## src/rtl/seq_detect_param_if.sv

```systemverilog
// Serial-stream bundle for seq_detect_param: sample qualifier, data bit,
// counter clear, and the detector's match pulse and match count.
interface seq_detect_param_if #(
    parameter int unsigned CNT_W = 8
);
    logic             en;
    logic             x;
    logic             cnt_clr;
    logic             y;
    logic [CNT_W-1:0] match_cnt;

    modport master (
        output en,
        output x,
        output cnt_clr,
        input  y,
        input  match_cnt
    );

    modport slave (
        input  en,
        input  x,
        input  cnt_clr,
        output y,
        output match_cnt
    );
endinterface

```

## src/rtl/seq_detect_param.sv

```systemverilog
// Parametrised serial pattern detector with overlap/non-overlap matching,
// Mealy/Moore pulse timing, an input-valid qualifier and a saturating match counter.
module seq_detect_param #(
    parameter int unsigned        LEN     = 4,
    parameter logic [LEN-1:0]     PATTERN = 4'b1011,
    parameter bit                 OVERLAP = 1'b1,
    parameter bit                 MEALY   = 1'b0,
    parameter int unsigned        CNT_W   = 8
) (
    input logic               clk,
    input logic               reset,
    seq_detect_param_if.slave bus
);
    localparam int unsigned    FW       = $clog2(LEN);
    localparam logic [FW-1:0]  FILL_MAX = FW'(LEN - 1);

    logic [LEN-2:0]   hist_q, hist_d;
    logic [FW-1:0]    fill_q, fill_d;
    logic             y_q, y_d;
    logic [CNT_W-1:0] cnt_q, cnt_d;
    logic [LEN-1:0]   window;
    logic             hit;

    // Fill gating keeps reset contents of hist from matching all-zero patterns.
    assign window = {hist_q, bus.x};
    assign hit    = bus.en && (fill_q == FILL_MAX) && (window == PATTERN);

    always_comb begin
        hist_d = hist_q;
        fill_d = fill_q;
        if (bus.en) begin
            hist_d = window[LEN-2:0];
            if (hit && !OVERLAP) begin
                fill_d = '0;
            end else if (fill_q != FILL_MAX) begin
                fill_d = fill_q + 1'b1;
            end
        end
    end

    always_comb begin
        y_d   = hit;
        cnt_d = cnt_q;
        if (bus.cnt_clr) begin
            cnt_d = '0;
        end else if (hit && (cnt_q != '1)) begin
            cnt_d = cnt_q + 1'b1;
        end
    end

    always_ff @(posedge clk) begin
        if (reset) begin
            hist_q <= '0;
            fill_q <= '0;
            y_q    <= 1'b0;
            cnt_q  <= '0;
        end else begin
            hist_q <= hist_d;
            fill_q <= fill_d;
            y_q    <= y_d;
            cnt_q  <= cnt_d;
        end
    end

    assign bus.y         = MEALY ? hit : y_q;
    assign bus.match_cnt = cnt_q;
endmodule

```

## src/flat_wrapper.sv

```systemverilog
// flat-port wrapper written by rule: the top's interface ports become plain ports
module seq_detect_param_flat 
#(
    parameter int unsigned        LEN     = 4,
    parameter logic [LEN-1:0]     PATTERN = 4'b1011,
    parameter bit                 OVERLAP = 1'b1,
    parameter bit                 MEALY   = 1'b0,
    parameter int unsigned        CNT_W   = 8
)
  (clk, reset, bus_en, bus_x, bus_cnt_clr, bus_y, bus_match_cnt);
  seq_detect_param_if #(.CNT_W(CNT_W)) bus_i ();
  input logic clk;
  input logic reset;
  input wire logic [$bits(bus_i.en)-1:0] bus_en;
  input wire logic [$bits(bus_i.x)-1:0] bus_x;
  input wire logic [$bits(bus_i.cnt_clr)-1:0] bus_cnt_clr;
  output wire logic [$bits(bus_i.y)-1:0] bus_y;
  output wire logic [$bits(bus_i.match_cnt)-1:0] bus_match_cnt;
  assign bus_i.en = bus_en;
  assign bus_i.x = bus_x;
  assign bus_i.cnt_clr = bus_cnt_clr;
  assign bus_y = bus_i.y;
  assign bus_match_cnt = bus_i.match_cnt;
  seq_detect_param #(.LEN(LEN), .PATTERN(PATTERN), .OVERLAP(OVERLAP), .MEALY(MEALY), .CNT_W(CNT_W)) u_core (.clk(clk), .reset(reset), .bus(bus_i));
endmodule
```

## config.mk

```make
export PLATFORM = asap7
export DESIGN_NAME = seq_detect_param_flat
export DESIGN_NICKNAME = d
export VERILOG_FILES = /design/src/rtl/seq_detect_param_if.sv /design/src/rtl/seq_detect_param.sv /design/src/flat_wrapper.sv
export SDC_FILE = /design/constraint.sdc
export NUM_CORES = 1
export LEC_CHECK = 0
export ABC_AREA = 1
export BUFFER_PORTS_ARGS = -buffer_cell BUFx2_ASAP7_75t_R
export CAP_MARGIN = 20
export CORE_MARGIN = 1
export CORE_UTILIZATION = 60
export CORNER = BC
export CTS_CLUSTER_SIZE = 12
export DETAILED_ROUTE_END_ITERATION = 7
export PLACE_DENSITY = 0.84
export SLEW_MARGIN = 25
export SYNTH_ARGS = -nofsm -noshare
export SYNTH_HDL_FRONTEND = slang
export SYNTH_SLANG_ARGS = --single-unit
```

## constraint.sdc

```tcl
# times in ps, capacitances in fF
create_clock -name clk -period 350 [get_ports clk]
set_input_delay 105 -clock clk [delete_from_list [all_inputs] [get_ports clk]]
set_output_delay 105 -clock clk [all_outputs]
set_load 1 [all_outputs]
```

# After elaboration in Yosys (flattened, before gate mapping)
# Cells that the tools add are included.
dict set report word_totals {
  elab_cells 15
  inputBits 5
  reg_bits 14
  out_inout_bits 9
}
dict set report op_classes {
  n_reduce_logical 5
  eq_ne 4
  n_addsub 2
}
# cell count
set ops {}
lappend ops {{adder 8 x 1 -> 8 bit (second input constant)} 1}
lappend ops {{inequality test 8 bit (second input constant)} 1}
lappend ops {{equality test 4 bit (second input constant)} 1}
lappend ops {{logical AND 1 bit} 3}
lappend ops {{adder 2 x 1 -> 2 bit (second input constant)} 1}
lappend ops {{equality test 2 bit (second input constant)} 1}
lappend ops {{inequality test 2 bit (second input constant)} 1}
lappend ops {{AND reduction 2 bit} 1}
lappend ops {{OR reduction 2 bit} 1}

# Logic depth before layout (Yosys ltp)
# Gate-level depths: netlist of the first run.
dict set report depth {
  word_depth 4
  depth_mapped 7
  ltp_nobuf 7
}

# Worst setup path before layout of the first run
# Ideal clock, no wire load.
dict set report synth_path {
  path_kind {input to register}
  from {in bus_en}
  to {reg u_core.cnt_q[6] (netlist: u_core.bus.match_cnt[6])}
  required_time_ps 334.8
  setup_slack_ps 140.9
  cell_stages 7
  n_path_buf 1
  setup_time_ps 15.2
  arrival_time_ps 193.9
  path_cell_list {BUFx6f NAND2x2 NOR2x2 NAND2x2 NOR2x2 AND2x4 NOR2x2}
}
dict set report synth_between {
  elab_chain_cells 3
}
# item line_no
set synth_rtl {}
lappend synth_rtl {{start, declared} flat_wrapper.sv:14} ;# input wire logic [$bits(bus_i.en)-1:0] bus_en;
lappend synth_rtl {{logical AND 1 bit (2 in a row)} seq_detect_param.sv:26} ;# assign hit = bus.en && (fill_q == FILL_MAX) && (window == PATTERN);
lappend synth_rtl {{logical AND 1 bit} seq_detect_param.sv:46} ;# end else if (hit && (cnt_q != '1)) begin
lappend synth_rtl {{end signal, assigned} seq_detect_param.sv:61} ;# cnt_q <= cnt_d;
lappend synth_rtl {{end, declared} seq_detect_param.sv:20} ;# logic [CNT_W-1:0] cnt_q, cnt_d;
# No other way between the ends.
# A chain may end at the register's enable or synchronous reset.

# Final worst setup path of the first run
dict set report layout_path {
  from {reg u_core.cnt_q[4] (netlist: u_core.bus.match_cnt[4])}
  to {out bus_match_cnt[4]}
}
# item line_no
set layout_rtl {}
lappend layout_rtl {{end, declared} flat_wrapper.sv:18} ;# output wire logic [$bits(bus_i.match_cnt)-1:0] bus_match_cnt;
# No word-level cell between the ends.

==> results of run 1 <==
-- placed cells by master (no fill, tap or decap) --
cell      count
OAI21x1       2
NAND2x1      13
OR3x1         1
NAND3x1       1
NOR2x1        7
NOR2x2        7
AND2x4        2
OA21x2        4
AO21x1        7
XOR2x2        4
AOI21x1       9
NAND2x2       4
BUFx4f        1
OA211x2       1
AND2x2        1
AND4x1        1
BUFx2        16
INVx1        18
NOR3x2        1
DFFHQNx1     14
-- state kept, by name, summed over array words and instances, names as in the netlist --
register	count
u_core.bus.y	1
u_core.bus.match_cnt	8
u_core.hist_q	3
u_core.fill_q	2
-- critical path: cells and delay by family (launching register included) --
kind	cells	cell delay, ps
buffers and inverters	2	37
DFF	1	51
-- final cells by class --
cell class	count	share of cell area, %
sequential	14	28.11
timing repair buffer	13	6.526
clock buffer	4	2.309
inverter	18	5.422
tap	32	6.426
multi-input combinational	65	51.20
-- cells by family (layout without fill, tap and decap cells) --
kind of cell	Yosys count	in the layout	synth area share, %
compound gates	23	23	19.44
buf+inv	19	35	7.494
xor+xnor	4	4	5.152
simple gates	38	38	35.13
flops	14	14	32.79
-- layer usage --
metal	vias up	global-route usage, %	part of all wire (%)	routed length [um]
M7	-	0	0	0
M6	0	0	0	0
M5	0	2.333	3.5	6
M4	13	1.782	5.9	10
M3	21	12.59	54	92
M2	386	10.70	35	60
M1	335	-	-	-
-- cell usage after synthesis --
master	count	area, um2
AND2x2	1	0.08748
AND2x4	2	0.2916
AND4x1	1	0.1021
AO21x1	7	0.6124
AOI21x1	9	1.050
BUFx6f	1	0.1458
DFFHQNx1	14	4.082
INVx1	18	0.7873
NAND2x1	13	1.137
NAND2x2	4	0.5832
NAND3x1	1	0.1604
NOR2x1	7	0.6124
NOR2x2	7	1.021
NOR3x2	1	0.2916
OA211x2	1	0.1166
OA21x2	4	0.4082
OAI21x1	2	0.2333
OR3x1	1	0.08748
XOR2x2	4	0.6415
-- power groups by stage --
stage | logic, mW | registers [mW] | clock network [mW]
2_1_floorplan | 0.00807 | 0.0657 | 0
3_3_place_gp | 0.00953 | 0.0658 | 0
3_5_place_dp | 0.00964 | 0.0659 | 0
4_1_cts | 0.00966 | 0.0636 | 0.0393
5_1_grt | 0.0100 | 0.0636 | 0.0409
6_report | 0.00969 | 0.0636 | 0.0385
-- stage by stage --
stage	cell area [um2]	utilization, %	cells
finish	14.52	75.00	146
global route	14.52	75.00	146
CTS	14.52	75.00	146
detailed placement	14.19	73.27	142
global placement	14.19	73.27	142
floorplan	12.45	-	98
-- path summary, 6_finish.rpt --
| kind | slack (ps) | endpoint | from |
|---|---|---|---|
| min | 39 | u_core.bus.match_cnt[7] | u_core.bus.match_cnt[7] |
| min reg2reg | 39 | u_core.bus.match_cnt[7] | u_core.bus.match_cnt[7] |
| max reg2reg | 190 | u_core.bus.match_cnt[5] | u_core.bus.match_cnt[0] |
| max | 125 | bus_match_cnt[4] | u_core.bus.match_cnt[4] |
==> qor.yml, run 1 <==
synthesis.area_um2: 12.45
gp_congestion: 0.4838
p_int_mw: 0.08399
clk_latency_ps: 31
drtPass1Iterations: 4
synth_cells: 98
final-seq-area_um2: 4.082
core_region_area_um2: 19.36
outcome: "complete, no violations"
slew_violations: 0
cp-end-kind: "output port"
cts_hold_buf: 0
drc: 0
cp_max_fo: 4
grt_first_pass_wirelength_um: 312
p_sw_mw: 0.02776
leakagePower_nw: 8.061
crit_path_start_kind: "flop"
crit_slowest_cell: "DFFHQNx1"
ys_ff_latch: 14
drv_cap: 0
drt-total-wl_um: 170
clockBufferDepth: 2
fill_cells: 112
fin_skew_ps: 2.011
setup_tns_ps: 0
max_slew.worst_pin.slew_ps: 66.33
gr-total-overflow: 0
cts_buffers: 3
reg2reg_depth: 6
hold_viol_final: 0
p_sw_share_pct: 24.84
io_buffers: 13
seq_power_share_pct: 56.9
routedWlPerCell_um: 1.164
relSlewSlack_pct: 79.27
grt_use_total_pct: 5.680
hold_path.class: "reg2reg"
die_w_um: 6.555
dpl_worst_slack_ps: 123.5
critPathKind: "reg2out"
clock_sinks: 14
share_comb_of_total_power_pct: 8.7
grt_pass1_vias: 807
setup_viol: 0
holdPathStages: 1
drtAntennaViolNets: 0
diodes: 0
whs_ps: 39.45
cts_resized: 0
critPathArrivalTime_ps: 120
io_pins: 14
multi_input_area_um2: 7.436
cts_max_level: 1
nets: 120
rsz0062_at_grt: "no"
vias: 755
fp.dieH_um: 6.555
via_per_inst: 5.171
crit_chain: "INVx1, BUFx2"
period_share_pct: 64.22
rows: 16
max-vdd-ir-drop_mv: 3.132
p_clk_share_pct: 34.4
ys_warn_count: 1
grt_max_degree: 9
p_per_area_mw_per_mm2: 7696
cts_tree: "built"
cpPeakStageDelay_ps: 51
hpwl_um: 146.6
synth.avg_cell_area_um2: 0.1271
layout_min_cycle_time_ps: 224.8
fmax_mhz: 4449
path_clk_slew_ps: 19
cp_data_required_time_ps: 245
cts_root_buffer: "BUFx2"
seq_area_frac_synth_pct: 32.79
cts_setup_buffers: 0
die_area_um2: 42.97
synth_cell_types: 19
fin_ws_ps: 125.2
area_growth_pct: 16.63
syn_nets: 103
start_util_pct: 64.31
drtIter0Drc: 13
drive_above_1_share_pct: 35.96
finalPower_mw: 0.1118
(Power assumes the default switching activity.)
==> run 2: changes to the inputs <==
- CORE_UTILIZATION: 60 -> 50
- PLACE_DENSITY: 0.84 -> 0.75
- clock period: 350 -> 190 ps (I/O delays scaled with it)
==> run 2 against run 1 <==
  * Sequential power rose by 84%
  * Clock skew fell by 0.15 ps
  * Largest cell class unchanged
  * Clock power rose by 86%
  * Routed wire length fell by 2.9%
  * Core utilization fell by 14 points
  * Sequential share of layout area fell by 0.22 points
  * Die area rose by 14%
  * Worst setup slack got worse by 110 ps
  * Via count rose by 0.79%
  * Power rose by 85%
  * Worst hold slack got worse by 5.7 ps
  * Non-clock buffer count did not move
==> qor.yml, run 2 (synthesis gave the netlist of run 1 again) <==
setup_viol: 0
nets: 120
critPathKind: "reg2out"
hold_viol_final: 0
clockBufferDepth: 2
critPathArrivalTime_ps: 121
layout_min_cycle_time_ps: 178.1
drive_above_1_share_pct: 35.96
final_cell_mix: "INVx1 (18), BUFx2 (16), DFFHQNx1 (14), NAND2x1 (13), AOI21x1 (9)"
fin_skew_ps: 1.862
crit_slowest_cell: "DFFHQNx1"
setup_tns_ps: 0
vias: 761
fill_cells: 122
crit_path_start_kind: "flop"
cts_setup_buffers: 0
cts_tree: "built"
io_buffers: 13
gp_congestion: 0.4897
slew_violations: 0
cp-end-kind: "output port"
diodes: 0
rsz0062_at_grt: "no"
drtPass1Iterations: 3
seq_power_share_pct: 56.7
drtAntennaViolNets: 0
cts_resized: 0
clk_latency_ps: 31
cts_hold_buf: 0
routedWlPerCell_um: 1.100
die_w_um: 6.990
clock_sinks: 14
largest_register_ffs: 8
die_area_um2: 48.86
drtIter0Drc: 29
p_sw_mw: 0.05178
grt_pass1_vias: 721
drt-total-wl_um: 165
p_per_area_mw_per_mm2: 14100
crit_chain: "INVx1, BUFx2"
max_slew.worst_pin.slew_ps: 66.95
start_util_pct: 52.14
p_int_mw: 0.1547
grt_use_total_pct: 4.619
share_comb_of_total_power_pct: 8.6
via_per_inst: 5.073
grt_max_degree: 9
area_growth_pct: 17.57
hpwl_um: 135.5
drv_cap: 0
cp_max_fo: 4
finalPower_mw: 0.2065
p_sw_share_pct: 25.08
relSlewSlack_pct: 79.08
leakagePower_nw: 8.061
cts_root_buffer: "BUFx2"
period_share_pct: 93.75
drc: 0
io_pins: 14
cp_data_required_time_ps: 133
outcome: "complete, no violations"
cpPeakStageDelay_ps: 52
fp.dieH_um: 6.990
rows: 18
path_buf_inv: 2
fmax_mhz: 5614
cts_buffers: 3
hold_path.class: "in2reg"
p_clk_share_pct: 34.8
cpLargestDelayFamily: "flip-flops"
core_region_area_um2: 23.88
max-vdd-ir-drop_mv: 4.725
cts_max_level: 1
final_common_cell: "INVx1"
path_clk_slew_ps: 19
gr-total-overflow: 0
grt_first_pass_wirelength_um: 292
[run 2: cell counts in the layout (fill, tap and decap cells not counted)]
Identical to the previous run, type by type.
[run 2: metrics by stage]
stage,cells,cell area [um2],hold slack [ps],util (%),worst slack (ps)
floorplan,98,12.45,38.21,-,28.87
global placement,146,14.30,39.42,59.89,14.45
detailed placement,146,14.30,39.96,59.89,12.99
CTS,150,14.64,32.93,61.29,10.85
global route,150,14.64,33.65,61.29,6.746
finish,150,14.64,33.73,61.29,11.87
[run 2: routing by layer]
| metal | share of wire (%) | vias up | routed length (um) | global-route usage (%) |
|---|---|---|---|---|
| M7 | 0 | - | 0 | 0 |
| M6 | 0 | 0 | 0 | 0 |
| M5 | 3.6 | 0 | 6 | 2.067 |
| M4 | 6.1 | 9 | 10 | 1.938 |
| M3 | 44 | 22 | 73 | 8.028 |
| M2 | 45 | 396 | 74 | 10.77 |
| M1 | - | 334 | - | - |
[run 2: power by group through the flow]
stage,Sequential (mW),Combinational [mW],Clock [mW]
floorplan,0.121,0.0149,0
global placement,0.121,0.0177,0
detailed placement,0.121,0.0177,0
CTS,0.117,0.0178,0.0733
global route,0.117,0.0185,0.0752
finish,0.117,0.0177,0.0718
[run 2: path summary, 6_finish.rpt]
path | startpoint | endpoint | slack (ps) | cells after the start
setup / recovery | u_core.bus.match_cnt[4] | bus_match_cnt[4] | 12 | 2
hold / removal | reset | u_core.hist_q[0] | 34 | 2
setup reg to reg | u_core.bus.match_cnt[0] | u_core.bus.match_cnt[3] | 30 | 6
hold reg to reg | u_core.bus.match_cnt[7] | u_core.bus.match_cnt[7] | 40 | 1
[run 2: worst reg2reg max path: stages, from the launching register on]
cell,delay (ps)
DFFHQNx1,55
NOR2x2,24
NAND2x2,18
NOR2x2,12
NOR2x2,18
NAND2x1,12
AOI21x1,9
[run 2: cell type report]
| class | count | area (um2) | share of cell area (%) |
|---|---|---|---|
| multi-input cells | 65 | 7.436 | 50.80 |
| flip-flops and latches | 14 | 4.082 | 27.89 |
| well taps | 36 | 1.050 | 7.171 |
| repair buffers | 13 | 0.9477 | 6.474 |
| inverters | 18 | 0.7873 | 5.378 |
| clock buffers | 4 | 0.3353 | 2.291 |
==> run 3: changes to the inputs <==
- ABC_AREA: 1 -> unset
- CORE_UTILIZATION: 50 -> 49
==> run 3 against run 2 <==
  * Core utilization increased by 0.27 points
  * Final cell count decreased by 8.0%
  * Combinational power decreased by 7%
  * Register-to-register slack got worse by 9 ps
  * Clock skew increased by 0.25 ps
  * Synthesized cell count decreased by 12%
==> qor.yml, run 3 <==
drive_above_1_share_pct: 38.46
drtIter0Drc: 42
die_w_um: 6.701
cts_resized: 0
via_per_inst: 5.797
diodes: 0
drc: 0
max-vdd-ir-drop_mv: 4.879
critPathArrivalTime_ps: 117
hold_viol_final: 0
routedWlPerCell_um: 1.333
grt_pass1_vias: 763
slew_violations: 0
m3_length_um: 83
setup_tns_ps: 0
gp_congestion: 0.4835
wl_m2_um: 73
crit_slowest_cell: "DFFHQNx1"
synth_ff_type: "DFFHQNx1"
cpPeakStageDelay_ps: 50
period_share_pct: 91.40
holdPathStages: 1
synth.avg_cell_area_um2: 0.1260
start_util_pct: 50.82
reg2reg_depth: 4
hold_path.class: "reg2reg"
syn_nets: 91
ys_warn_count: 1
path_clk_slew_ps: 19
outcome: "complete, no violations"
fin_skew_ps: 2.110
crit_chain: "INVx1, BUFx2"
grt_max_degree: 10
rows: 17
clk_latency_ps: 31
die_area_um2: 44.90
dpl_worst_slack_ps: 9.926
synth_common_cells: "INVx1 (17), DFFHQNx1 (14), NOR2x1 (7), OA211x2 (6)"
synthArstFlopShare_pct: 0
drtAntennaViolNets: 0
hpwl_um: 149.9
io_buffers: 13
drtPass1Iterations: 3
cts_tree: "built"
clockBufferDepth: 2
rsz0062_at_grt: "no"
fmax_mhz: 5759
max_slew.worst_pin.slew_ps: 48.72
wl_m4_um: 15
p_per_area_mw_per_mm2: 15550
vias: 800
nets: 110
cp_data_required_time_ps: 133
fp.dieH_um: 6.701
setup_viol: 0
relSlewSlack_pct: 84.77
cts_hold_buf: 0
drv_cap: 0
drt-total-wl_um: 184
synth_top_area_share_pct: 37.69
ys_ff_latch: 14
gr-total-overflow: 0
synthTopCellsByArea: "DFFHQNx1 (38%), INVx1 (6.9%), OA211x2 (6.5%)"
clock_sinks: 14
seq_area_frac_synth_pct: 37.69
yosysMostFrequentCell: "INVx1"
cts_root_buffer: "BUFx2"
synthesis.area_um2: 10.83
layout_min_cycle_time_ps: 173.7
yosys.area.top_type: "DFFHQNx1"
critPathKind: "reg2out"
cp-end-kind: "output port"
leakagePower_nw: 7.504
synth_cell_types: 26
fin_ws_ps: 16.35
synth_cells: 86
core_region_area_um2: 21.32
grt_first_pass_wirelength_um: 319
largest_register_ffs: 8
cp_max_fo: 6
cts_max_level: 1
io_pins: 14
crit_path_start_kind: "flop"
area_growth_pct: 21.13
final_common_cell: "INVx1"
cts_setup_buffers: 0
cts_buffers: 3
final_cell_mix: "INVx1 (17), BUFx2 (16), DFFHQNx1 (14), NOR2x1 (7), OA211x2 (6)"
grt_use_total_pct: 5.786
whs_ps: 40.34
[run 3: cell count changes after synthesis, sizes merged, moves of 3 or more]
cell   before  now
OR5         0    4
AO21        7    2
XOR2        4    0
OR3         1    4
OA211       1    6
NOR2       14    7
NAND2      17    3
OR4         0    6
AOI21       9    2
[run 3: logic make-up (layout without fill, tap and decap cells)]
kind of cell / count (synthesis) / in the layout / synth area share, %
AO/OA/AOI/OAI: 16 / 16 / 19.65
buffers and inverters: 21 / 39 / 10.50
flip-flops: 14 / 14 / 37.69
AND/OR/NAND/NOR: 35 / 35 / 32.17
[run 3: layer usage]
layer,track usage [%],vias to the layer above,share of wire (%)
M1,-,337,-
M2,12.47,415,40
M3,10.70,38,45
M4,1.944,10,8.2
M5,3.483,0,6.0
M6,0,0,0
M7,0,-,0
[run 3: path summary, 6_finish.rpt]
| kind | startpoint | endpoint | slack [ps] |
|---|---|---|---|
| hold / removal | u_core.bus.match_cnt[7] | u_core.bus.match_cnt[7] | 40 |
| hold reg to reg | u_core.bus.match_cnt[7] | u_core.bus.match_cnt[7] | 40 |
| setup reg to reg | u_core.hist_q[1] | u_core.bus.match_cnt[5] | 21 |
| setup / recovery | u_core.bus.match_cnt[4] | bus_match_cnt[4] | 16 |
[run 3: power breakdown]
group / switching, mW / total (mW) / internal [mW]
Sequential: 0.00273 / 0.116 / 0.113
Clock: 0.0374 / 0.0713 / 0.0340
Combinational: 0.00889 / 0.0165 / 0.00759
[run 3: cell type report]
| cell class | count | area, um2 |
|---|---|---|
| Clock buffer | 4 | 0.3353 |
| Fill cell | 116 | 8.194 |
| Inverter | 18 | 0.8019 |
| Multi-Input combinational cell | 51 | 5.613 |
| Sequential cell | 14 | 4.082 |
| Tap cell | 34 | 0.9914 |
| Timing Repair Buffer | 17 | 1.298 |
[run 3: critical path, delay by kind of cell, from the launching register on]
kind | cells | cell delay (ps)
DFF | 1 | 50
buffers and inverters | 2 | 35
[run 3: per-stage QoR]
stage / power [mW] / cells / utilization, % / area (um2)
finish: 0.2040 / 138 / 61.56 / 13.12
global route: 0.2098 / 138 / 61.56 / 13.12
CTS: 0.2046 / 138 / 61.56 / 13.12
detailed placement: 0.1369 / 134 / 59.99 / 12.79
global placement: 0.1367 / 134 / 59.99 / 12.79
floorplan: 0.1334 / 86 / - / 10.83
